[src/rtl/uart_tx_fifo.sv]
// Byte-stream serialiser: valid/ready byte input, small synchronous FIFO,
// and an 8N1 UART transmitter clocked from clk_100.
`timescale 1ns/1ps

// state | meaning
// IDLE  | line high, waiting for a byte in the FIFO
// START | start bit (low) for one bit period
// DATA  | eight data bits, LSB first
// STOP  | stop bit (high); may chain straight into the next START
module uart_tx_fifo #(
  parameter int CLK_HZ     = 100_000_000,
  parameter int BAUD       = 115200,
  parameter int FIFO_DEPTH = 16,
  parameter int ADDR_W     = 4
) (
  input  logic              clk_100,
  input  logic              rst,
  input  logic [7:0]        din,
  input  logic              din_valid,
  output logic              din_ready,
  output logic              tx,
  output logic              busy,
  output logic              overflow,
  output logic [ADDR_W:0]   fifo_count
);

  localparam int CLKS_PER_BIT = CLK_HZ / BAUD;
  localparam int CNT_W = (CLKS_PER_BIT > 1) ? $clog2(CLKS_PER_BIT) : 1;
  localparam logic [CNT_W-1:0] BAUD_LAST = CNT_W'(CLKS_PER_BIT - 1);
  localparam logic [ADDR_W:0] FULL = (ADDR_W+1)'(FIFO_DEPTH);

  typedef enum logic [1:0] {IDLE, START, DATA, STOP} state_t;

  state_t            state;
  logic [7:0]        mem [FIFO_DEPTH];
  logic [ADDR_W-1:0] wr_ptr;
  logic [ADDR_W-1:0] rd_ptr;
  logic [CNT_W-1:0]  baud_cnt;
  logic [2:0]        bit_idx;
  logic [7:0]        shift;
  logic              push;
  logic              pop;
  logic              bit_end;
  logic              has_data;

  assign has_data  = (fifo_count != '0);
  assign bit_end   = (baud_cnt == BAUD_LAST);
  assign din_ready = (fifo_count != FULL);
  assign busy      = (state != IDLE) || has_data;
  assign push      = din_valid && din_ready;
  // A pop in STOP lets the next start bit follow with no idle gap.
  assign pop       = has_data && ((state == IDLE) || ((state == STOP) && bit_end));

  always_ff @(posedge clk_100) begin
    if (push) mem[wr_ptr] <= din;
  end

  always_ff @(posedge clk_100) begin
    if (rst) begin
      wr_ptr     <= '0;
      rd_ptr     <= '0;
      fifo_count <= '0;
      overflow   <= 1'b0;
    end else begin
      if (push) wr_ptr <= wr_ptr + ADDR_W'(1);
      if (pop)  rd_ptr <= rd_ptr + ADDR_W'(1);
      case ({push, pop})
        2'b10:   fifo_count <= fifo_count + (ADDR_W+1)'(1);
        2'b01:   fifo_count <= fifo_count - (ADDR_W+1)'(1);
        default: fifo_count <= fifo_count;
      endcase
      if (din_valid && !din_ready) overflow <= 1'b1;
    end
  end

  always_ff @(posedge clk_100) begin
    if (rst) begin
      state    <= IDLE;
      tx       <= 1'b1;
      baud_cnt <= '0;
      bit_idx  <= '0;
      shift    <= '0;
    end else begin
      case (state)
        IDLE: begin
          tx       <= 1'b1;
          baud_cnt <= '0;
          if (pop) begin
            shift <= mem[rd_ptr];
            tx    <= 1'b0;
            state <= START;
          end
        end
        START: begin
          if (bit_end) begin
            baud_cnt <= '0;
            tx       <= shift[0];
            shift    <= shift >> 1;
            bit_idx  <= '0;
            state    <= DATA;
          end else begin
            baud_cnt <= baud_cnt + CNT_W'(1);
          end
        end
        DATA: begin
          if (bit_end) begin
            baud_cnt <= '0;
            if (bit_idx == 3'd7) begin
              tx    <= 1'b1;
              state <= STOP;
            end else begin
              tx      <= shift[0];
              shift   <= shift >> 1;
              bit_idx <= bit_idx + 3'd1;
            end
          end else begin
            baud_cnt <= baud_cnt + CNT_W'(1);
          end
        end
        STOP: begin
          if (bit_end) begin
            baud_cnt <= '0;
            if (pop) begin
              shift <= mem[rd_ptr];
              tx    <= 1'b0;
              state <= START;
            end else begin
              tx    <= 1'b1;
              state <= IDLE;
            end
          end else begin
            baud_cnt <= baud_cnt + CNT_W'(1);
          end
        end
        default: begin
          tx    <= 1'b1;
          state <= IDLE;
        end
      endcase
    end
  end

endmodule

[config.mk]
export PLATFORM = asap7
export DESIGN_NAME = uart_tx_fifo
export DESIGN_NICKNAME = d
export VERILOG_FILES = /design/src/rtl/uart_tx_fifo.sv
export SDC_FILE = /design/constraint.sdc
export NUM_CORES = 1
export LEC_CHECK = 0
export ABC_AREA = 1
export BUFFER_PORTS_ARGS = -buffer_cell BUFx3_ASAP7_75t_R
export CAP_MARGIN = 20
export CORE_ASPECT_RATIO = 0.8
export CORE_MARGIN = 2.5
export CORE_UTILIZATION = 59
export CORNER = BC
export DETAILED_ROUTE_END_ITERATION = 10
export GPL_TIMING_DRIVEN = 0
export HOLD_SLACK_MARGIN = 12.0
export PLACE_DENSITY = 0.78
export SYNTH_ARGS = -nofsm -noshare
export SYNTH_HDL_FRONTEND = slang
export SYNTH_SLANG_ARGS = --single-unit
[constraint.sdc]
# times in ps, capacitances in fF
create_clock -name clk_100 -period 330 [get_ports clk_100]
set_input_delay 16.5 -clock clk_100 [delete_from_list [all_inputs] [get_ports clk_100]]
set_output_delay 16.5 -clock clk_100 [all_outputs]
set_load 2 [all_outputs]
* Word-level counts from Yosys, hierarchy flattened
Memories as Yosys holds them, arrays and structs flattened. A register that Yosys moved wholly into a read port is not among the register bits.
Index checks and enable logic that the tools add are counted.
** Operators by class
- Equal/unequal tests :: 14
- Order comparisons :: 0
- Muxes and demuxes :: 30
- Reduce and logical (&&, ||, !) cells :: 17
- Shifts and indexed selects :: 0
- Bitwise gates (word level) :: 0
- Multiply operators :: 0
- Div/mod/pow operators :: 0
- $add $sub $neg :: 6
** Operators by type and width (count)
- $mux W8 :: 5
- $pmux W8 S4 :: 1
- $pmux W10 S2 :: 1
- $ne A2 B2 Y1 const B :: 6
- $add A10 B1 Y10 const B :: 1
- $eq A10 B10 Y1 const B :: 1
- $mux W10 :: 1
- $mux W2 :: 5
- $pmux W5 S2 :: 1
- $mux W3 :: 3
- $add A4 B1 Y4 const B :: 2
- $mux W1 :: 8
- $mux W4 :: 2
- $pmux W2 S4 :: 1
- $reduce_and A4 Y1 :: 2
- $eq A2 B2 Y1 const B :: 3
- $pmux W3 S2 :: 1
- $reduce_bool A2 Y1 :: 3
- $add A5 B1 Y5 const B :: 1
- $ne A5 B5 Y1 const B :: 1
- $reduce_and A5 Y1 :: 1
- $reduce_bool A5 Y1 :: 1
- $sub A5 B1 Y5 const B :: 1
- $eq A2 B1 Y1 const B :: 2
- 9 further kinds :: 13
** Word-level totals
- RAM bits :: 128
- ROM bits :: 0
- Memories :: 1
- Register bits after elaboration :: 38
- Input bits :: 11
- Logic and storage cells :: 77
- Output and inout port bits :: 9
- Bits in latches :: 0
** Memories
- mem :: depth 16, bits a word 8, rd ports 1, clocked after memory_dff 1, wr ports 1, line 35 : logic [7:0] mem [FIFO_DEPTH];

* Logic depth before layout (Yosys ltp)
Gate-level depths: netlist (run 1).
- Depth in word-level cells :: 7
- Gate-level depth with buffers :: 16
- Mapped depth without buffers :: 15

* Least setup slack after synthesis (run 1)
Ideal clock, no wire load.
- Path kind :: flip-flop to flip-flop
- Start :: register baud_cnt[8]
- End :: register fifo_count[3]
- Buffers on the path :: 1
- Clock period less this slack :: 307.4 ps
- Required time :: 316.1 ps
- Path slack :: 22.6 ps
- Setup time :: 13.9 ps
- Data arrival time :: 293.6 ps
- Stages on the path, launching flop included :: 16
- Path through :: DFFHQNx1 > INVx2 > NAND2x2 > NOR2x1 > NAND3x1 > AOI21x1 > BUFx3 > NAND2x1 > INVx1 > FAx1 > INVx1 > FAx1 > XNOR2x2 > NOR3x1 > AOI21x1 > AOI21x1
** Between the ends
- Longest elaborated chain between the ends :: 6
- Elaborated cells on any way between the ends :: 8
- Classes of those cells :: eq/ne: 3; mux: 1; reduce/logical: 4
** RTL lines
- from (decl) :: line 38 : logic [CNT_W-1:0] baud_cnt;
- from (signal assigned) :: line 102 : baud_cnt <= baud_cnt + CNT_W'(1);
- from (signal assigned) :: line 117 : baud_cnt <= baud_cnt + CNT_W'(1);
- from (signal assigned) :: line 132 : baud_cnt <= baud_cnt + CNT_W'(1);
- $eq A10 B10 Y1 (*) :: line 47 : assign bit_end = (baud_cnt == BAUD_LAST);
- $logic_and A1 B1 Y1 (*) :: line 52 : assign pop = has_data && ((state == IDLE) || ((state == STOP) && bit_end));
- $logic_or A1 B1 Y1 (*) :: line 52
- $logic_and A1 B1 Y1 (*) :: line 52
- $eq A2 B1 Y1 / $eq A2 B2 Y1 (equally long branches) :: line 67 : case ({push, pop})
- $pmux W5 S2 / $reduce_bool A2 Y1 (equally long branches)
- to (signal assigned) :: line 68 : 2'b10: fifo_count <= fifo_count + (ADDR_W+1)'(1);
- to (signal assigned) :: line 69 : 2'b01: fifo_count <= fifo_count - (ADDR_W+1)'(1);
- to (signal assigned) :: line 70 : default: fifo_count <= fifo_count;
- to (decl) :: line 24 : output logic [ADDR_W:0] fifo_count
Every way passes the cells marked *; elsewhere a longest branch is shown, timed or not.
A chain may end at the register's enable or synchronous reset.

* Worst setup path in the final report (run 1)
- Start :: register fifo_count[3]
- End :: register fifo_count[3]
** Between the ends
- Longest elaborated chain between the ends :: 4
- Elaborated cells on any way between the ends :: 10
- Classes of those cells :: add/sub: 2; eq/ne: 3; mux: 1; reduce/logical: 4
** RTL lines
- parallel branches: the longest is 4 deep, another holds $sub A5 B1 Y5
Parallel ways; which one is timed is not known.

==> summary.md, run 1 <==
| Metric | Value |
|---|---|
| Async SR Flop Fraction | `0%` |
| Largest net degree at the start of global routing | `18` |
| Leakage Power | `about 94 nW` |
| Buffers added on ports | `18` |
| Worst reg2reg path depth | `14` |
| Placed cells | `1,073` |
| Die area | `~380 sq um` |
| Slew @ Worst Pin | `slightly above 90 ps` |
| CP Max Fanout | `10` |
| Routability congestion estimate | `between 0.6 and 0.7` |
| Final setup TNS | `0 ps` |
| Critical path arrival | `~370 ps` |
| Max-slew violation count | `0` |
| Clk buf depth | `2` |
| Final core utilization | `68.2%` |
| CP endpoint kind | `flip-flop` |
| Chip width | `between 20 and 25 um` |
| Final period util | `95.6%` |
| Initial DRC Count | `around 180` |
| FF+latch count, synth | `170` |
| Syn Nets | `between 900 and 1,000` |
| I/O pin count | `20` |
| N_diodes | `0` |
| Post-route cell area | `140 sq um` |
| Post-synthesis cell type count | `29` |
| Synth Cell Area | `124 sq um` |
| Finished Layout Cells | `~1,200` |
| # fillers | `approximately 1,100` |
| Routed vias | `between 8,000 and 9,000` |
| Area after DPL | `between 100 and 150 sq um` |
| Core ar. | `205 sq um` |
| Die H | `between 15 and 20 um` |
| Total Wirelength | `roughly 2800 um` |
| Setup violations, final | `0` |
| Wire length per cell | `about 2.4 um` |
| Rel. slew slack | `approximately 71%` |
| CTS H-tree depth | `4` |
| CTS root buf | `BUFx4` |
| Pwr/cell area | `24,300 mW/mm^2` |
| Worst-path clk slew | `roughly 18 ps` |
| Worst hold path type | `primary input to flip-flop` |
| Initial Utilization | `60.4%` |
| Dpl hpwl | `about 1900 um` |
| Num Clock Sinks | `170` |
| VDD IR max | `approximately 0.013 V` |
| Syn avg cell area | `roughly 0.13 sq um` |
| RR Startpoint | `fifo_count[3]` |
| Startpoint of the worst hold path | `din[1]` |
| Commonest non-fill, non-tap cell in the layout | `NAND2x1` |
| Min Tclk post-route | `315 ps` |
| Hold Fails Final Rpt | `0` |
| Number of max-cap violations | `0` |
| Area grow syn2layout | `12.9%` |
| Number of global-route vias before repair | `approximately 7,600` |
| Synth Instances | `approximately 960` |
| TritonCTS Buffers | `17` |
| Status | `finished, final reports clean` |
| Setup slack, reg-to-reg | `15 ps` |
| Grt total ovfl | `0` |
| TritonCTS clock tree | `done` |
| CP Class | `flip-flop to flip-flop` |
| Data required time of the worst path | `~390 ps` |
| ANT nets after route | `0` |
| Hold Crit Endpoint | `mem[5][1]` |
| Layout Skew | `between 5 and 6 ps` |
| Post-synthesis sequential area ratio | `around two fifths` |
| Fmax | `3170 MHz` |
| Hold Path Stages | `5` |
| Later-pin clock latency in the skew report | `65 ps` |
| Layout cell share with drive strength beyond 1 | `a little over 30%` |
| Rows | `47` |
| Dominant synthesized flop cell | `DFFHQNx1` |
| Critical path startpoint category | `flip-flop` |
| Worst slack, placed | `-0.586 ps` |
| Layout net count | `about 1,100` |
| DRT Pass-1 Iters | `4` |
| First-pass GRT wire length | `between 4000 and 5000 um` |
| Most frequent cells in the layout | `181 x NAND2x1, 170 x DFFHQNx1, 111 x OA21x2, 110 x AOI21x1, 87 x BUFx2` |
| Drt drc | `0` |
| Reg-to-Reg End | `fifo_count[3]` |
| Synth warnings | `1` |
| RSZ-0062 raised after global routing | `no` |
| All-Layer GR Usage | `under 10%` |
| Final Worst Setup Slack | `between 10 and 15 ps` |
| Vias per inst | `approximately 7.5` |
-- metrics by stage --
| stage | hold slack (ps) | power, W |
|---|---|---|
| global placement | 30.6 | 0.00252 |
| global route | 13.2 | 0.00347 |
| detailed placement | 30.7 | 0.00253 |
| CTS | 12.8 | 0.00338 |
| finish | 11.1 | 0.00339 |
| floorplan | 20.1 | 0.00233 |
-- synthesized netlist by cell type (2+ instances only) --
| master | count | area share, % |
|---|---|---|
| AND2x2 | 31 | 2.2 |
| AND3x1 | 32 | 2.3 |
| AO21x1 | 59 | 4.2 |
| AOI211x1 | 2 | 0.28 |
| AOI21x1 | 110 | 10 |
| BUFx2 | 43 | 2.5 |
| BUFx3 | 15 | 1.1 |
| BUFx4f | 2 | 0.19 |
| DFFHQNx1 | 170 | 40 |
| FAx1 | 2 | 0.33 |
| INVx1 | 67 | 2.4 |
| INVx2 | 5 | 0.24 |
| NAND2x1 | 181 | 13 |
| NAND2x2 | 10 | 1.2 |
| NAND3x1 | 3 | 0.39 |
| NOR2x1 | 48 | 3.4 |
| NOR2x2 | 2 | 0.24 |
| NOR3x1 | 5 | 0.65 |
| OA211x2 | 2 | 0.19 |
| OA21x2 | 111 | 9.2 |
| OAI21x1 | 49 | 4.6 |
| OR4x1 | 2 | 0.16 |
| XOR2x2 | 4 | 0.52 |
-- critical path: stages (launching register included) --
cell      delay (ps)
DFFHQNx1          49
NAND2x2           16
NOR2x1            16
AOI21x1           16
BUFx3             23
INVx1             23
NAND2x1           16
INVx1             19
FAx1              21
INVx1             19
FAx1              22
XNOR2x2           31
NOR3x1            12
AOI21x1            9
AOI21x1           10
-- report_power, final --
| group | total, W | internal (W) | leakage (nW) | switching, W |
|---|---|---|---|---|
| Sequential | 0.00115 | 0.00104 | 23.9 | 0.000114 |
| Combinational | 0.00138 | 0.000536 | 63.4 | 0.000848 |
| Clock | 0.000852 | 0.000496 | 6.25 | 0.000356 |
| Total | 0.00339 | 0.00207 | 93.5 | 0.00132 |
-- timing repair --
action / CTS / global route
endpoints found under the setup margin: 1 / 1
resized for setup: 1 / 1
setup buffers: 1 / 2
hold endpoints to repair: 149 / 0
pin swaps: 1 / 0
hold buffers: 44 / 0
-- worst max path at each step --
stage	startpoint	to	slack, ps	cells after the start
finish	fifo_count[3]	fifo_count[3]	15	14
global placement	baud_cnt[8]	fifo_count[3]	0.6	15
detailed placement	baud_cnt[8]	fifo_count[3]	-0.6	15
global route	baud_cnt[8]	fifo_count[3]	3	15
CTS	baud_cnt[8]	fifo_count[3]	7	15
floorplan	baud_cnt[8]	fifo_count[3]	23	15
-- state kept, by name, indices dropped and copies added (netlist names), named ones only --
signal,flops
state,2
wr_ptr,4
overflow,1
fifo_count,5
tx,1
shift,8
mem,128
bit_idx,3
rd_ptr,4
baud_cnt,10
-- layer usage --
layer / vias to the layer above / routed length, um / GRT usage, %
M7: - / 0 / 0
M1: 3313 / - / -
M5: 2 / 46 / 1.30
M6: 0 / 1 / 0
M4: 40 / 388 / 3.87
M2: 4768 / 1110 / 21.6
M3: 505 / 1240 / 16.0
-- logic make-up (layout without fill, tap and decap cells) --
family                   Yosys count  count (layout)  synth area share [%]
AO/OA/AOI/OAI                    335             335                  29.0
XOR/XNOR                           5               5                 0.648
flip-flops                       170             170                  40.1
buffers and inverters            132             229                  6.39
adder cells (fa/ha/maj)            2               2                 0.330
AND/OR/NAND/NOR                  317             317                  23.5
-- area by class of cell --
type                    count  area, sq um  share of cell area (%)
multi-input cells         659         66.4                    47.5
flip-flops and latches    170         49.6                    35.5
clock buffers              22         5.35                    3.83
repair buffers             65         5.04                    3.61
plain buffers              60         4.71                    3.37
inverters                  72         3.22                    2.31
well taps                  94         2.74                    1.96
clock inverters            10         2.65                    1.90
No activity file was read; power rests on OpenSTA's default activity.
==> run 2, diff against run 1 <==
Settings changed: ABC_AREA 1 to unset, CORE_MARGIN 2.5 to 1.2.
Clock period 330 ps to 320 ps, I/O delays scaled along.
==> run 2 against run 1 <==
Net effect:
- setup slack gained 13 ps
- clock-buffer cell count did not move
- register-to-register slack better by 13 ps
- global-route usage up 2.4 points
- wire length decreased by 11%
- total power shrank 4.1%
- cell count decreased by 4.0%
- critical endpoint unchanged
==> summary.md, run 2 <==
| Metric | Value |
|---|---|
| Post_cts resized | `0 (-1)` |
| Buffers added on ports | `18 (unchanged)` |
| Post-route cell area | `130 sq um (-6.8%)` |
| Area contributors post-synth | `DFFHQNx1 42%, AO21x1 11%, NOR2x1 8.0%` |
| Multi-input gate area | `58.8 sq um (-11%)` |
| CP bufs+invs | `3 (-1)` |
| Max-slew violation count | `0 (unchanged)` |
| Slew @ Worst Pin | `72.1 ps (-19.8 ps)` |
| Setup violations, final | `0 (unchanged)` |
| Most common cell in the netlist | `DFFHQNx1` |
| Num Clock Sinks | `170 (unchanged)` |
| Dominant synthesized flop cell | `DFFHQNx1` |
| CP Class | `flip-flop to flip-flop` |
| Final period util | `91.5% (-4.1 points)` |
| Area leader, netlist | `DFFHQNx1` |
| Largest net degree at the start of global routing | `17 (-1)` |
| Most frequent cells in the layout | `170 x DFFHQNx1, 151 x AO21x1, 108 x NOR2x1, 95 x NAND2x1, 78 x BUFx2` |
| Min Tclk post-route | `293 ps (-22.8 ps)` |
| CP max stage delay | `51 ps (+3 ps)` |
| Initial DRC Count | `179 (+0.56%)` |
| Total Wirelength | `2490 um (-11%)` |
| Later-pin clock latency in the skew report | `64 ps (about the same)` |
| Layout cell share with drive strength beyond 1 | `31.1% (+0.25 points)` |
| Data required time of the worst path | `376 ps (-10 ps)` |
| Rows | `46 (-2.1%)` |
| Wire length per cell | `2.25 um (-7.1%)` |
| Int Power | `0.00216 W (+4.4%)` |
| Fmax | `3420 MHz (+7.8%)` |
| Critical path startpoint category | `flip-flop` |
| Initial Utilization | `60.2% (-0.15 points)` |
| Layout Skew | `4.98 ps (-0.477 ps)` |
| DRT Pass-1 Iters | `4 (unchanged)` |
| Syn avg cell area | `0.128 sq um (-0.86%)` |
| Hold Fails Final Rpt | `0 (unchanged)` |
| CTS H-tree depth | `4 (unchanged)` |
| Synth warnings | `1 (unchanged)` |
| Hold Buf Count CTS | `43 (-2.3%)` |
| NetSw | `0.00109 W (-18%)` |
| Most common library cells after synthesis | `170 x DFFHQNx1, 151 x AO21x1, 108 x NOR2x1` |
| VDD IR max | `0.00873 V (-35%)` |
| RSZ-0062 raised after global routing | `no` |
| First-pass GRT wire length | `3810 um (-9.8%)` |
| Final setup TNS | `0 ps (unchanged)` |
| CTS root buf | `BUFx4` |
| Die area | `273 sq um (-28%)` |
| Clk buf depth | `2 (unchanged)` |
| Post-synthesis sequential area ratio | `42.2% (+2.1 points)` |
| Layout net count | `1,014 (-4.2%)` |
| Synth Cell Area | `118 sq um (-5.0%)` |
| Routability congestion estimate | `0.613 (+0.43%)` |
| Core ar. | `195 sq um (-4.7%)` |
| Register area | `49.6 sq um (unchanged)` |
| Post-synthesis cell type count | `34 (+17%)` |
| I/O pin count | `20 (unchanged)` |
| Biggest regs | `mem (128), baud_cnt (10), shift (8)` |
| Dpl hpwl | `1720 um (-11%)` |
| Combinational group share of total power | `39.3% (-1.5 points)` |
| Grt total ovfl | `0 (unchanged)` |
| Status | `finished, final reports clean` |
| TritonCTS clock tree | `done` |
| Area after DPL | `122 sq um (-4.9%)` |
| FF+latch count, synth | `170 (unchanged)` |
| CP Max Fanout | `6 (-4)` |
| Crit path cell chain | `OR2x2 -> OR5x1 -> OAI21x1 -> AND2x2 -> FAx1 -> INVx1 -> FAx1 -> INVx1 -> OA211x2 -> OR3x1 -> AOI21x1 -> BUFx2` |
| Area grow syn2layout | `10.8%` |
| Max reg flops | `128 (unchanged)` |
| Number of global-route vias before repair | `7,262 (-4.9%)` |
| N_diodes | `0 (unchanged)` |
| CP endpoint kind | `flip-flop` |
| Flop pwr share | `38.3% (+4.3 points)` |
| Number of max-cap violations | `0 (unchanged)` |
| Worst path slowest cell | `DFFHQNx1` |
| # fillers | `988 (-8.3%)` |
| Vias per inst | `7.47 (-0.20%)` |
| Rel. slew slack | `77.5% (+6.2 points)` |
| Critical path arrival | `348 ps (-22 ps)` |
| ANT nets after route | `0 (unchanged)` |
| Worst hold path type | `primary input to flip-flop` |
| Async SR Flop Fraction | `0% (unchanged)` |
| Post-synth top area share | `42.2% (+2.1 points)` |
| Chip width | `18.2 um (-14%)` |
| Worst-path clk slew | `14 ps (-3 ps)` |
| Drt drc | `0 (unchanged)` |
| Pwr/cell area | `25,000 mW/mm^2 (+2.8%)` |
| Setup repair bufs after CTS | `0 (-1)` |
| Biggest register | `mem` |
| Crit-path leading delay family | `simple AND/OR/NAND/NOR gates` |
| Routed vias | `8,267 (-4.2%)` |
| Synth Instances | `921 (-4.2%)` |
| Switch share | `33.4% (-5.5 points)` |
| Clk pwr share | `22.4% (-2.7 points)` |
| Leakage Power | `87.7 nW (-6.2%)` |
| Commonest non-fill, non-tap cell in the layout | `DFFHQNx1` |
| Syn Nets | `934 (-4.1%)` |
| TritonCTS Buffers | `17 (unchanged)` |
| All-Layer GR Usage | `11.2% (+2.4 points)` |
| Die H | `15.0 um (-16%)` |
[run 2: layout make-up]
cell class | count | area share, %
multi-input cells | 612 | 45.1
flip-flops and latches | 170 | 38.1
plain buffers | 65 | 4.57
repair buffers | 61 | 3.62
clock buffers | 22 | 3.27
inverters | 74 | 2.50
well taps | 92 | 2.06
clock inverters | 10 | 0.762
[run 2: path summary, 6_finish.rpt]
kind | from | end | slack (ps) | cells past startpoint
setup / recovery | baud_cnt[0] | fifo_count[3] | 27 | 12
hold / removal | din_valid | overflow | 13 | 6
setup reg to reg | baud_cnt[0] | fifo_count[3] | 27 | 12
hold reg to reg | shift[0] | shift[0] | 44 | 2
[run 2: worst reg2reg max path: cells and delay by family (launching register included)]
kind	cells	stage delay (ps)
and+or+nand+nor	4	100
adders and majority gates	2	43
AOI/OAI and AO/OA	3	53
buffers and inverters	3	38
DFF	1	51
[run 2: cells by family after synthesis]
family,synth area share (%)
xor+xnor,1.10
compound gates,23.0
simple gates,25.6
fa+ha+maj,0.347
flops,42.2
buf+inv,7.83
[run 2: power by group through the flow]
stage	Sequential [W]	Clock [W]	Combinational, W
after floorplan	0.00126	0	0.00107
after global placement	0.00127	0	0.00123
after detailed placement	0.00127	0	0.00123
after CTS	0.00125	0.000727	0.00127
after global routing	0.00126	0.000749	0.00133
final	0.00125	0.000727	0.00128
[run 2: metal layers]
layer	wire length (um)	track usage, %	vias to the layer above
M1	-	-	3237
M2	1010	28.5	4472
M3	1120	20.7	514
M4	327	3.69	44
M5	28	1.73	0
M6	0	0	0
M7	0	0	-
[run 2: metrics by stage]
step	total power, W	std cells	util, %	setup WS (ps)	hold slack (ps)
detailed placement	0.00251	1031	62.4	39.1	34.5
global placement	0.00250	1031	62.4	40.7	34.7
floorplan	0.00233	921	-	50.5	19.6
finish	0.00325	1106	66.7	27.3	12.8
CTS	0.00324	1106	66.7	29.1	12.2
global route	0.00333	1106	66.7	16.6	12.9
